**src/rtl/hp54542c_lcd_tx.sv**
```systemverilog
// rtl/hp54542c_lcd_tx.sv - HP54542C LCD pixel transmitter (frame RAM or test-pattern source)
module hp54542c_lcd_tx #(
    parameter int H_ACTIVE   = 640,
    parameter int H_TOTAL    = 800,
    parameter int V_ACTIVE   = 480,
    parameter int V_TOTAL    = 525,
    parameter int SYNC_WIDTH = 1,
    parameter int ADDR_W     = 19
) (
    input  logic              iw_clk,
    input  logic              reset,
    input  logic              iw_enable,
    input  logic [1:0]        iw_pattern,
    output logic              ow_pix_req,
    output logic [ADDR_W-1:0] ow_pix_addr,
    input  logic [2:0]        iw_pix_rgb,
    output logic              ow_sync,
    output logic              ow_r0,
    output logic              ow_g0,
    output logic              ow_b0,
    output logic              ow_frame_done,
    output logic              ow_busy
);

    // Counters are at least 4 bits so the checkerboard can always use bit 3.
    localparam int HW    = ($clog2(H_TOTAL + 1) > 4) ? $clog2(H_TOTAL + 1) : 4;
    localparam int VW    = ($clog2(V_TOTAL + 1) > 4) ? $clog2(V_TOTAL + 1) : 4;
    localparam int BAR_W = (H_ACTIVE / 8 > 0) ? H_ACTIVE / 8 : 1;

    typedef enum logic {IDLE, SCAN} state_t;

    state_t            state;
    state_t            state_next;
    logic [HW-1:0]     hcnt;
    logic [VW-1:0]     vcnt;
    logic [ADDR_W-1:0] addr;
    logic [1:0]        pat_q;
    logic [HW-1:0]     bar_sub;
    logic [2:0]        bar_idx;

    logic              scan;
    logic              h_last;
    logic              v_last;
    logic              frame_end;
    logic              active;
    logic              start;
    logic              sync0;
    logic [2:0]        pat_rgb;

    logic              s1_busy;
    logic              s1_sync;
    logic              s1_done;
    logic              s1_ram;
    logic [2:0]        s1_rgb;

    assign scan      = (state == SCAN);
    assign h_last    = (hcnt == HW'(H_TOTAL - 1));
    assign v_last    = (vcnt == VW'(V_TOTAL - 1));
    assign frame_end = scan && h_last && v_last;
    assign active    = (hcnt < HW'(H_ACTIVE)) && (vcnt < VW'(V_ACTIVE));
    assign start     = iw_enable && ((state == IDLE) || frame_end);

    always_ff @(posedge iw_clk) begin
        if (reset) begin
            state <= IDLE;
        end else begin
            state <= state_next;
        end
    end

    always_comb begin
        state_next = state;
        case (state)
            IDLE:    if (iw_enable) state_next = SCAN;
            SCAN:    if (frame_end && !iw_enable) state_next = IDLE;
            default: state_next = IDLE;
        endcase
    end

    always_comb begin
        ow_pix_req  = scan && active && (pat_q == 2'd0);
        ow_pix_addr = addr;
        sync0       = scan && (vcnt == '0) && (hcnt < HW'(SYNC_WIDTH));
        pat_rgb     = 3'b000;
        if (active) begin
            case (pat_q)
                2'd1:    pat_rgb = 3'b111;
                2'd2:    pat_rgb = bar_idx;
                2'd3:    pat_rgb = (hcnt[3] ^ vcnt[3]) ? 3'b111 : 3'b000;
                default: pat_rgb = 3'b000;
            endcase
        end
    end

    // Counters only move in SCAN; every exit to IDLE happens on the wrap, so IDLE sees zeros.
    always_ff @(posedge iw_clk) begin
        if (reset) begin
            hcnt    <= '0;
            vcnt    <= '0;
            addr    <= '0;
            pat_q   <= 2'd0;
            bar_sub <= '0;
            bar_idx <= 3'd0;
        end else begin
            if (start) begin
                pat_q <= iw_pattern;
            end
            if (scan) begin
                if (h_last) begin
                    hcnt    <= '0;
                    vcnt    <= v_last ? '0 : vcnt + 1'b1;
                    bar_sub <= '0;
                    bar_idx <= 3'd0;
                end else begin
                    hcnt <= hcnt + 1'b1;
                    if (bar_sub == HW'(BAR_W - 1)) begin
                        bar_sub <= '0;
                        bar_idx <= bar_idx + 1'b1;
                    end else begin
                        bar_sub <= bar_sub + 1'b1;
                    end
                end
                if (frame_end) begin
                    addr <= '0;
                end else if (active) begin
                    addr <= addr + 1'b1;
                end
            end
        end
    end

    // Stage 1 waits for the RAM read; stage 2 picks RAM data or the pattern colour.
    always_ff @(posedge iw_clk) begin
        if (reset) begin
            s1_busy       <= 1'b0;
            s1_sync       <= 1'b0;
            s1_done       <= 1'b0;
            s1_ram        <= 1'b0;
            s1_rgb        <= 3'b000;
            ow_sync       <= 1'b0;
            ow_r0         <= 1'b0;
            ow_g0         <= 1'b0;
            ow_b0         <= 1'b0;
            ow_frame_done <= 1'b0;
            ow_busy       <= 1'b0;
        end else begin
            s1_busy       <= scan;
            s1_sync       <= sync0;
            s1_done       <= frame_end;
            s1_ram        <= ow_pix_req;
            s1_rgb        <= pat_rgb;
            ow_sync       <= s1_sync;
            ow_frame_done <= s1_done;
            ow_busy       <= s1_busy;
            {ow_r0, ow_g0, ow_b0} <= s1_ram ? iw_pix_rgb : s1_rgb;
        end
    end

endmodule

```
**config.mk**
```make
export PLATFORM = ihp-sg13g2
export DESIGN_NAME = hp54542c_lcd_tx
export DESIGN_NICKNAME = d
export VERILOG_FILES = /design/src/rtl/hp54542c_lcd_tx.sv
export SDC_FILE = /design/constraint.sdc
export NUM_CORES = 1
export LEC_CHECK = 0
export ABC_AREA = 1
export BUFFER_PORTS_ARGS = -buffer_cell sg13g2_buf_4
export CORE_ASPECT_RATIO = 0.5
export CORE_UTILIZATION = 63
export CTS_CLUSTER_SIZE = 5
export DETAILED_ROUTE_END_ITERATION = 16
export HOLD_SLACK_MARGIN = 0.15
export PLACE_DENSITY = 0.86
export SETUP_SLACK_MARGIN = 0.1
export SLEW_MARGIN = 20
export SYNTH_ARGS = -nofsm -noshare
export SYNTH_HDL_FRONTEND = slang
export SYNTH_SLANG_ARGS = --single-unit
```
**constraint.sdc**
```tcl
create_clock -name iw_clk -period 2.9 [get_ports iw_clk]
set_clock_uncertainty 0.05 [all_clocks]
set_input_delay 0.145 -clock iw_clk [delete_from_list [all_inputs] [get_ports iw_clk]]
set_output_delay 0.145 -clock iw_clk [all_outputs]
set_load 0.03 [all_outputs]
```
# == Word-level counts from Yosys, hierarchy flattened ==
# Cells that the tools add are included.
# word_totals
reg_bits,68
inputBits,8
# classes
n_addsub,5
order_cmp,3
eq_ne,6
n_mux,14
n_bitwise,3
n_reduce_logical,19
# op_table
operator,count
$mux 10,4
$mux 19,2
$add 10x1->10 const B,3
$eq 10x10->1 const B,2
$add 19x1->19 const B,1
$mux 3,4
$eq 10x7->1 const B,1
$logic_not 10->1,1
$lt 10x1->1 const B,1
$lt 10x10->1 const B,1
$lt 10x9->1 const B,1
$logic_and 1x1->1,9
$pmux 3 s3,1
$reduce_and 2->1,3
$eq 2x2->1 const B,2
$reduce_bool 2->1,2
$add 3x1->3 const B,1
$eq 2x1->1 const B,1
$logic_not 2->1,1
$mux 1,2
$not 1->1,2
$pmux 1 s2,1
$reduce_or 2->1,1
$logic_not 1->1,1
other kinds (2),2

# == Longest topological paths before layout ==
# Gate-level depths: netlist of the first run.
# logic_depth
word_depth,6
ltp_mapped,11
ltp_nobuf,11

# == Worst setup path after synthesis of the first run ==
# No wires, ideal clock.
# synth_path
path_kind,flip-flop to flip-flop
start,register addr[0] (netlist: ow_pix_addr[0])
end,register addr[15] (netlist: ow_pix_addr[15])
arrival_ns,1.146
path_slack_ns,1.583
path_stages_with_launch,9
period_less_slack_ns,1.317
path_cell_list,dfrbpq_1 -> nand3_1 -> nor3_2 -> inv_1 -> nor3_2 -> nand3b_1 -> nor3_2 -> nor2_1 -> nor2b_1
# synth_between
elab_chain_len,3
# synth_rtl
element,line_no,source
"start, declared",36,logic [ADDR_W-1:0] addr;
"start signal, assigned",126,addr <= addr + 1'b1;
$add 19x1->19,126,
$mux 19,125,end else if (active) begin
$mux 19,123,if (frame_end) begin
# Every way passes these cells. The select of a mux whose other input is x is not followed.
# A chain may end at the register's enable or synchronous reset.

# == Final worst setup path of the first run ==
# layout_path
start,register vcnt[9]
end,output ow_pix_req
# layout_between
elab_chain_len,4
# layout_rtl
element,line_no,source
"start, declared",35,logic [VW-1:0] vcnt;
"start signal, assigned",111,vcnt <= v_last ? '0 : vcnt + 1'b1;
$lt 10x9->1,60,assign active = (hcnt < HW'(H_ACTIVE)) && (vcnt < VW'(V_ACTIVE));
$logic_and 1x1->1,60,
$logic_and 1x1->1 (2 in series),81,ow_pix_req = scan && active && (pat_q == 2'd0);
"end, declared",14,"output logic ow_pix_req,"
# Every way passes these cells.

==> results of run 1 <==
## worst max-delay path, delay by kind of cell, from the launching register on
family,cells,cell delay [ps]
AO/OA/AOI/OAI,1,110
buffers and inverters,3,400
flip-flops,1,180
AND/OR/NAND/NOR,3,420
## synthesized netlist by cell type, types with 2 or more instances
master,n,share of area (%)
dfrbpq_1,68,55
nor2_1,58,7.0
inv_1,44,4.0
nor3_1,44,6.6
a21oi_1,31,4.7
nand2_1,26,3.1
nand3_1,15,2.3
nor2b_1,9,1.4
o21ai_1,9,1.4
nor3_2,8,2.2
nand2_2,7,1.3
nor4_1,6,1.1
nand4_1,5,0.90
xnor2_1,5,1.2
and2_1,4,0.60
and3_1,4,0.84
buf_1,3,0.36
nor2_2,3,0.54
a221oi_1,2,0.48
buf_4,2,0.48
inv_2,2,0.24
nand2b_1,2,0.30
nand2b_2,2,0.48
nand3b_1,2,0.42
nor4_2,2,0.72
## registers in the layout, indices dropped and copies added, names as in the netlist, 2 cells and up
register,cells
ow_pix_addr,19
bar_idx,3
bar_sub,10
pat_q,2
s1_rgb,3
vcnt,10
hcnt,10
## repair_timing
item                      CTS  global route
hold buffers                7             0
hold endpoints to repair   19             0
setup buffers               0             0
## worst paths after layout
| kind | startpoint | end | slack [ps] | depth (start not counted) |
|---|---|---|---|---|
| setup reg to reg | vcnt[9] | ow_pix_addr[15] | 1320 | 9 |
| setup / recovery | vcnt[9] | ow_pix_req | 1250 | 7 |
| hold / removal | s1_done | ow_frame_done | 210 | 1 |
| hold reg to reg | s1_done | ow_frame_done | 210 | 1 |
## per-layer routing
| layer | track usage [%] | vias to the layer above | part of all wire, % |
|---|---|---|---|
| Metal1 | - | 1487 | - |
| Metal2 | 23.7 | 1278 | 55 |
| Metal3 | 11.9 | 90 | 41 |
| Metal4 | 0.104 | 0 | 4.0 |
| Metal5 | 0 | - | 0 |
## layout make-up
class / instances / area (sq um)
sequential: 68 / 3330
multi-input combinational: 247 / 2290
fill: 301 / 1330
timing repair buffer: 51 / 673
tie: 68 / 494
clock buffer: 17 / 392
inverter: 47 / 272
clock inverter: 12 / 65.3
## cells by family (layout without fill, tap and decap cells)
logic type	count (synthesis)	count (layout)	synth area share [%]
other cells	1	68	0.120
simple gates	198	198	29.9
flops	68	68	55.3
xor+xnor	6	6	1.45
compound gates	43	43	6.69
buf+inv	54	127	6.51
## power groups by stage
stage | Sequential [mW] | Combinational, mW | Clock (mW)
finish | 1.29 | 0.0774 | 0.704
global route | 1.29 | 0.0861 | 0.757
CTS | 1.29 | 0.0741 | 0.714
detailed placement | 1.31 | 0.0680 | 0
global placement | 1.30 | 0.0671 | 0
floorplan | 1.31 | 0.0456 | 0
==> out/qor.txt, run 1 <==
IO Port Bufs -> 33
min cycle time layout -> 1650 ps
setup ws final -> 1250 ps
WL Metal4 -> 415 um
proportion of layout cells with a drive suffix above 1 -> 14.7%
GRT Util Overall -> 8.49%
vias per inst -> 5.60
RSZ-0062 raised after global routing -> no
Least-Margin Pin Slew -> 272 ps
Critical Path RT -> 2710 ps
initial antenna violation count -> 0
CP Max Fanout -> 6
Starting Density -> 68.0%
Worst VDD drop -> 0.00227 V
CTS root buf -> buf_4
CP peak stage delay -> 270 ps
Worst slew margin -> 89.1%
Post-Route WL -> 10400 um
mapped cell area -> 6020 sq um
DR pass1 iterations -> 4
cts repair resizes -> 0
clk slew on worst S/H paths -> 30 ps
WL per Instance -> 20.5 um
largest net degree at the start of global routing -> 17
global-route wire length before repair -> 17500 um
Clock Latency Late Sink -> 330 ps
worst-path cell chain -> inv_1 -> nand2_1 -> a21oi_1 -> nand3_1 -> buf_1 -> nor2_1 -> buf_4
utilization after layout -> 85.0%
critical path class -> flop to primary output
via count -> 2855
die height -> 104 um
number of DRC markers in iteration 0 -> 235
DP Cell Count -> 474
max_cap viols -> 0
hold slack -> 212 ps
finished layout cell area -> 7520 sq um
setup TNS -> 0 ps
Nets -> 508
WL Metal2 -> 5770 um
Detail Route Metal3 WL -> 4260 um
tap cells -> 0
Worst Hold Class -> flop to flop
max-slew violation count -> 0
gpl congestion -> 0.485
CTS Buf Count -> 17
Design Power -> 2.07 mW
die area -> 18000 sq um
hpwl dp -> 7620 um
Switching Fraction -> 16.0%
Clock Sinks -> 68
status -> complete, but fails checks
synthesized area per cell -> 16.3 sq um
Core ar. -> 8850 sq um
Pwr Density -> 276 nW/um^2
I/O pin total -> 34
grt total ovfl -> 0
CTS Buffer Depth -> 2
sequential power share -> 62.3%
post-route ant nets -> 0
Clock Power Share -> 33.9%
H-tree depth -> 4
commonest non-fill, non-tap cells in the layout -> dfrbpq_1, tiehi, nor2_1
top_reg_cell synth -> dfrbpq_1
vias in the first global route -> 2781
sequential share of the synthesized area -> 55.3%
max frequency -> 0.604 GHz
Tcrit/Tclk final -> 57.1%
Netlist cell types -> 32
CP arrival -> 1460 ps
NetSw -> 0.332 mW
cell count after synthesis -> 370
DRC viols -> 0
Logic pwr share -> 3.7%
Yosys Warn Count -> 1
Int Pwr -> 1.74 mW
dpl cell area -> 6950 sq um
Yosys reg bits -> 68
dpl ws -> 1340 ps
Layout Cells excl Fill -> 510
pins over their fanout limit -> 1
failing checks -> fanout limit
Die W -> 173 um
antenna fix cells -> 0
Leak -> 137 nW
Fin. Hold Viols -> 0
Area Overhead vs Synth -> 24.8%
Worst path slowest cell -> nand3_1
Final setup viols -> 0
crit path launch type -> flop
CP Capture Type -> primary output
CTS tree -> built
Cell Rows -> 17
Power figures use the tool's default switching activity.
==> run 2, diff against run 1 <==
CORE_UTILIZATION = 53   (was 63)
PLACE_DENSITY = 0.77   (was 0.86)
clock period = 1.4 ns   (was 2.9 ns; I/O delays follow)
==> run 2 against run 1 <==
Effect of this change: the run still ends with fanout limit unresolved; non-clock buffer count rose by 57; design area up 15%; total power grew to 2.6 times the previous value; combinational power grew to 2.5 times the previous value; largest power group unchanged.
==> out/qor.txt, run 2 (same netlist as run 1, synthesis figures left out) <==
NetSw -> 0.852 mW
setup ws final -> 8.25 ps
Filler cells -> 418
status -> complete, but fails checks
Leak -> 203 nW
failing checks -> fanout limit
Worst VDD drop -> 0.00982 V
CP arrival -> 1490 ps
grt total ovfl -> 0
max_cap viols -> 0
gpl congestion -> 0.497
Worst Hold Class -> flop to flop
IO Port Bufs -> 33
Clock Power Share -> 46.3%
clk slew on worst S/H paths -> 30 ps
via count -> 3164
min cycle time layout -> 1390 ps
finished layout cell area -> 8670 sq um
I/O pin total -> 34
Area Overhead vs Synth -> 43.9%
max-slew violation count -> 0
Worst slew margin -> 92.1%
Logic pwr share -> 3.7%
CTS Buffer Depth -> 2
worst-path cell chain -> nand3_1 -> nor3_2 -> nand2_2 -> nor2_2 -> buf_2 -> nand2_2 -> nor4_2 -> nor2_1 -> nor3_1
RSZ-0062 raised after global routing -> yes
Die W -> 186 um
Least-Margin Pin Slew -> 197 ps
uppermost routed layer -> Metal5
DP Cell Count -> 490
WL Metal4 -> 634 um
Switching Fraction -> 15.9%
WL per Instance -> 22.2 um
commonest non-fill, non-tap cell in the layout -> tiehi
critical path class -> flop to flop
tap cells -> 0
max FFs per register -> 19
antenna fix cells -> 0
Starting Density -> 55.8%
Worst Setup SP -> hcnt[0]
post-route ant nets -> 0
Layout Cells excl Fill -> 570
Final setup viols -> 0
vias per inst -> 5.55
largest net degree at the start of global routing -> 17
CTS tree -> built
die area -> 20500 sq um
RR Startpoint -> hcnt[0]
dpl ws -> -36.9 ps
hpwl dp -> 7380 um
Clock Sinks -> 68
sequential power share -> 50.1%
CP Max Fanout -> 5
CTS Buf Count -> 17
Clock Latency Late Sink -> 300 ps
Design Power -> 5.36 mW
number of DRC markers in iteration 0 -> 252
CP Capture Type -> flop
CTS root buf -> buf_8
die height -> 110 um
Post-Route WL -> 12600 um
Cell Rows -> 19
vias in the first global route -> 2930
Fin. Hold Viols -> 0
H-tree depth -> 4
hold wc startpoint -> s1_done
proportion of layout cells with a drive suffix above 1 -> 23.2%
CP peak stage delay -> 200 ps
initial antenna violation count -> 0
Critical Path RT -> 1500 ps
dpl cell area -> 7100 sq um
Nets -> 565
WL Metal2 -> 6960 um
Worst path slowest cell -> dfrbpq_1
GRT Util Overall -> 7.29%
DRC viols -> 0
pins over their fanout limit -> 1
max frequency -> 0.719 GHz
Core ar. -> 10800 sq um
Tcrit/Tclk final -> 99.4%
crit path launch type -> flop
DR pass1 iterations -> 4
Detail Route Metal3 WL -> 5000 um
global-route wire length before repair -> 17000 um
Int Pwr -> 4.51 mW
CP most frequent cell -> nand2_2
Pwr Density -> 618 nW/um^2
commonest non-fill, non-tap cells in the layout -> tiehi, dfrbpq_1, buf_1
-- run 2: cell count changes in the layout (fill, tap and decap cells not counted), moves of 6 or more --
cell      change
buf_1        +47
buf_16       +18
buf_2         +7
buf_8        -12
dfrbpq_1      -8
dfrbpq_2      +8
nand2_1       -6
nand2_2       +6
nor3_1       -14
nor3_2       +14
-- run 2: critical path: cells and delay by family, from the launching register on --
kind	cells	cell delay, ps
DFF	1	200
and+or+nand+nor	8	890
buffers and inverters	1	130
-- run 2: path summary, 6_finish.rpt --
path / endpoint / slack, ps / cells past startpoint
hold reg to reg: ow_frame_done / 210 / 1
hold / removal: ow_frame_done / 210 / 1
setup / recovery: vcnt[6] / 8 / 9
setup reg to reg: vcnt[6] / 8 / 9
-- run 2: area by class of cell --
| class | count | area, sq um | area share, % |
|---|---|---|---|
| Clock buffer | 20 | 771 | 8.89 |
| Clock inverter | 12 | 65.3 | 0.753 |
| Inverter | 47 | 283 | 3.26 |
| Multi-Input combinational cell | 247 | 2480 | 28.6 |
| Sequential cell | 68 | 3350 | 38.6 |
| Tie cell | 68 | 494 | 5.69 |
| Timing Repair Buffer | 108 | 1230 | 14.2 |
-- run 2: routing by layer --
layer   vias to the layer above  global-route usage [%]
Metal1                     1606                       -
Metal2                     1432                    18.1
Metal3                      122                    11.7
Metal4                        4                       0
Metal5                        -                       0
-- run 2: per-stage QoR --
stage | util (%) | setup TNS (ps) | hold slack (ps)
2_1_floorplan | - | 0 | 119
3_3_place_gp | 65.8 | -82.5 | 186
3_5_place_dp | 65.8 | -46.6 | 184
4_1_cts | 76.4 | 0 | 207
5_1_grt | 80.4 | -730 | 218
6_report | 80.4 | 0 | 206
-- run 2: timing repair --
| item | 4_1_cts | 5_1_grt |
|---|---|---|
| hold buffers | 7 | 0 |
| gates resized for setup | 13 | 43 |
| hold endpoints to repair | 45 | 0 |
| setup endpoints to repair | 27 | 45 |
| pin swaps | 9 | 21 |
| setup buffers | 18 | 23 |
-- run 2: power by group through the flow --
stage	Clock (mW)	Combinational [mW]	Sequential [mW]
global route	2.59	0.214	2.69
finish	2.48	0.196	2.68
floorplan	0	0.0945	2.71
CTS	2.49	0.164	2.68
detailed placement	0	0.145	2.71
global placement	0	0.144	2.71
==> run 3, diff against run 2 <==
GPL_TIMING_DRIVEN = 0   (was unset)
==> run 3 against run 2 <==
Effect of this change: via count grew 13%; the flow finishes with violations (fanout limit, setup timing); routed wire length grew 26%; die area is the same; sequential power is essentially flat; worst setup slack lost 470 ps; hold slack gained 10 ps; fmax shrank 25%; sequential cell count is the same; total power grew 2.1%; critical path depth grew 7.
==> out/qor.txt, run 3 (same netlist as run 1, synthesis figures left out) <==
status -> complete, but fails checks
failing checks -> fanout limit, setup timing
RR Endpoint -> bar_idx[0]
dpl ws -> -706 ps
antenna fix cells -> 0
via count -> 3576
Area Overhead vs Synth -> 56.7%
finished layout cell area -> 9440 sq um
Core ar. -> 10800 sq um
number of DRC markers in iteration 0 -> 334
Leak -> 188 nW
initial antenna violation count -> 0
grt total ovfl -> 0
Fin. Hold Viols -> 0
CP Max Fanout -> 6
post-route ant nets -> 0
die height -> 110 um
I/O pin total -> 34
area of the multi-input gates -> 2610 sq um
CTS tree -> built
Reg2Reg Setup Slack -> -460 ps
largest net degree at the start of global routing -> 17
critical path class -> flop to flop
max frequency -> 0.538 GHz
Final setup viols -> 43
Filler cells -> 277
CTS Buffer Depth -> 2
Design Power -> 5.47 mW
DR pass1 iterations -> 5
Worst slew margin -> 87.6%
hold wc startpoint -> s1_done
GRT Util Overall -> 8.81%
gpl congestion -> 0.495
CP arrival -> 1980 ps
hold slack -> 216 ps
utilization after layout -> 87.5%
H-tree depth -> 4
max_cap viols -> 0
WL per Instance -> 26.4 um
hold depth -> 1
pins over their fanout limit -> 1
tap cells -> 0
RR Startpoint -> hcnt[3]
Hold Path End -> ow_frame_done
Critical Path RT -> 1520 ps
dpl cell area -> 7050 sq um
max FFs per register -> 19
vias in the first global route -> 3189
CTS Buf Count -> 17
commonest non-fill, non-tap cell in the layout -> buf_1
CP Capture Type -> flop
Die W -> 186 um
Layout Cells excl Fill -> 603
min cycle time layout -> 1860 ps
proportion of layout cells with a drive suffix above 1 -> 29.4%
Least-Margin Pin Slew -> 311 ps
global-route wire length before repair -> 20300 um
die area -> 20500 sq um
setup TNS -> -8640 ps
max-slew violation count -> 0
Clock Latency Late Sink -> 300 ps
IO Port Bufs -> 32
Cell Rows -> 19
setup ws final -> -457 ps
hpwl dp -> 7450 um
R2R cell count -> 16
Tcrit/Tclk final -> 133%
RSZ-0062 raised after global routing -> yes
CTS root buf -> buf_8
vias per inst -> 5.93
Worst VDD drop -> 0.0145 V
DP Cell Count -> 479
Worst Hold Class -> flop to flop
Clock Sinks -> 68
Pwr Density -> 580 nW/um^2
crit path launch type -> flop
clk slew on worst S/H paths -> 30 ps
Starting Density -> 55.8%
DRC viols -> 0
Nets -> 598
commonest non-fill, non-tap cells in the layout -> buf_1, tiehi, dfrbpq_1
Post-Route WL -> 15900 um
FF+latch area -> 3350 sq um
[run 3: area by class of cell]
type	count	area share, %
inverters	47	2.94
plain buffers	7	1.29
multi-input cells	247	27.7
flip-flops and latches	68	35.5
clock buffers	20	8.17
tie cells	68	5.23
repair buffers	134	18.5
clock inverters	12	0.692
[run 3: worst max-delay path by stage]
| stage | startpoint | endpoint | cells past startpoint |
|---|---|---|---|
| final | hcnt[3] | bar_idx[0] | 16 |
| after global routing | hcnt[4] | bar_idx[0] | 16 |
| after CTS | hcnt[2] | bar_idx[2] | 15 |
| after detailed placement | hcnt[1] | ow_pix_addr[12] | 13 |
| after global placement | hcnt[2] | ow_pix_addr[12] | 10 |
| after floorplan | hcnt[1] | ow_pix_addr[12] | 10 |
[run 3: layer usage]
metal / GRT usage [%] / routed length, um / up-vias
Metal1: - / - / 1680
Metal2: 22.5 / 8230 / 1657
Metal3: 13.4 / 6210 / 233
Metal4: 0.263 / 1450 / 6
Metal5: 0 / 22 / -
[run 3: worst max-delay path, stage by stage, from the launching register on]
cell and delay [ps]:
dfrbpq_1 210, inv_1 110, nor3_2 170, buf_1 120, buf_1 70, buf_1 60, buf_1 70, buf_1 70
buf_1 60, buf_1 60, buf_1 70, buf_2 80, a22oi_1 110, nor2_2 170, inv_1 110, nand2_1 50
a21oi_1 70
[run 3: what timing repair did]
action                                  in CTS  in global routing
gates resized for setup                     76                 46
hold buffers                                 7                  0
setup buffers                               59                 26
hold endpoints to repair                    11                  0
pin swaps                                   28                 32
endpoints found under the setup margin      44                 53
[run 3: report_power, final]
| part | switching, mW | total, mW | internal (mW) |
|---|---|---|---|
| Sequential | 0.0122 | 2.68 | 2.67 |
| Combinational | 0.144 | 0.270 | 0.127 |
| Clock | 0.760 | 2.52 | 1.76 |
| Total | 0.916 | 5.47 | 4.56 |
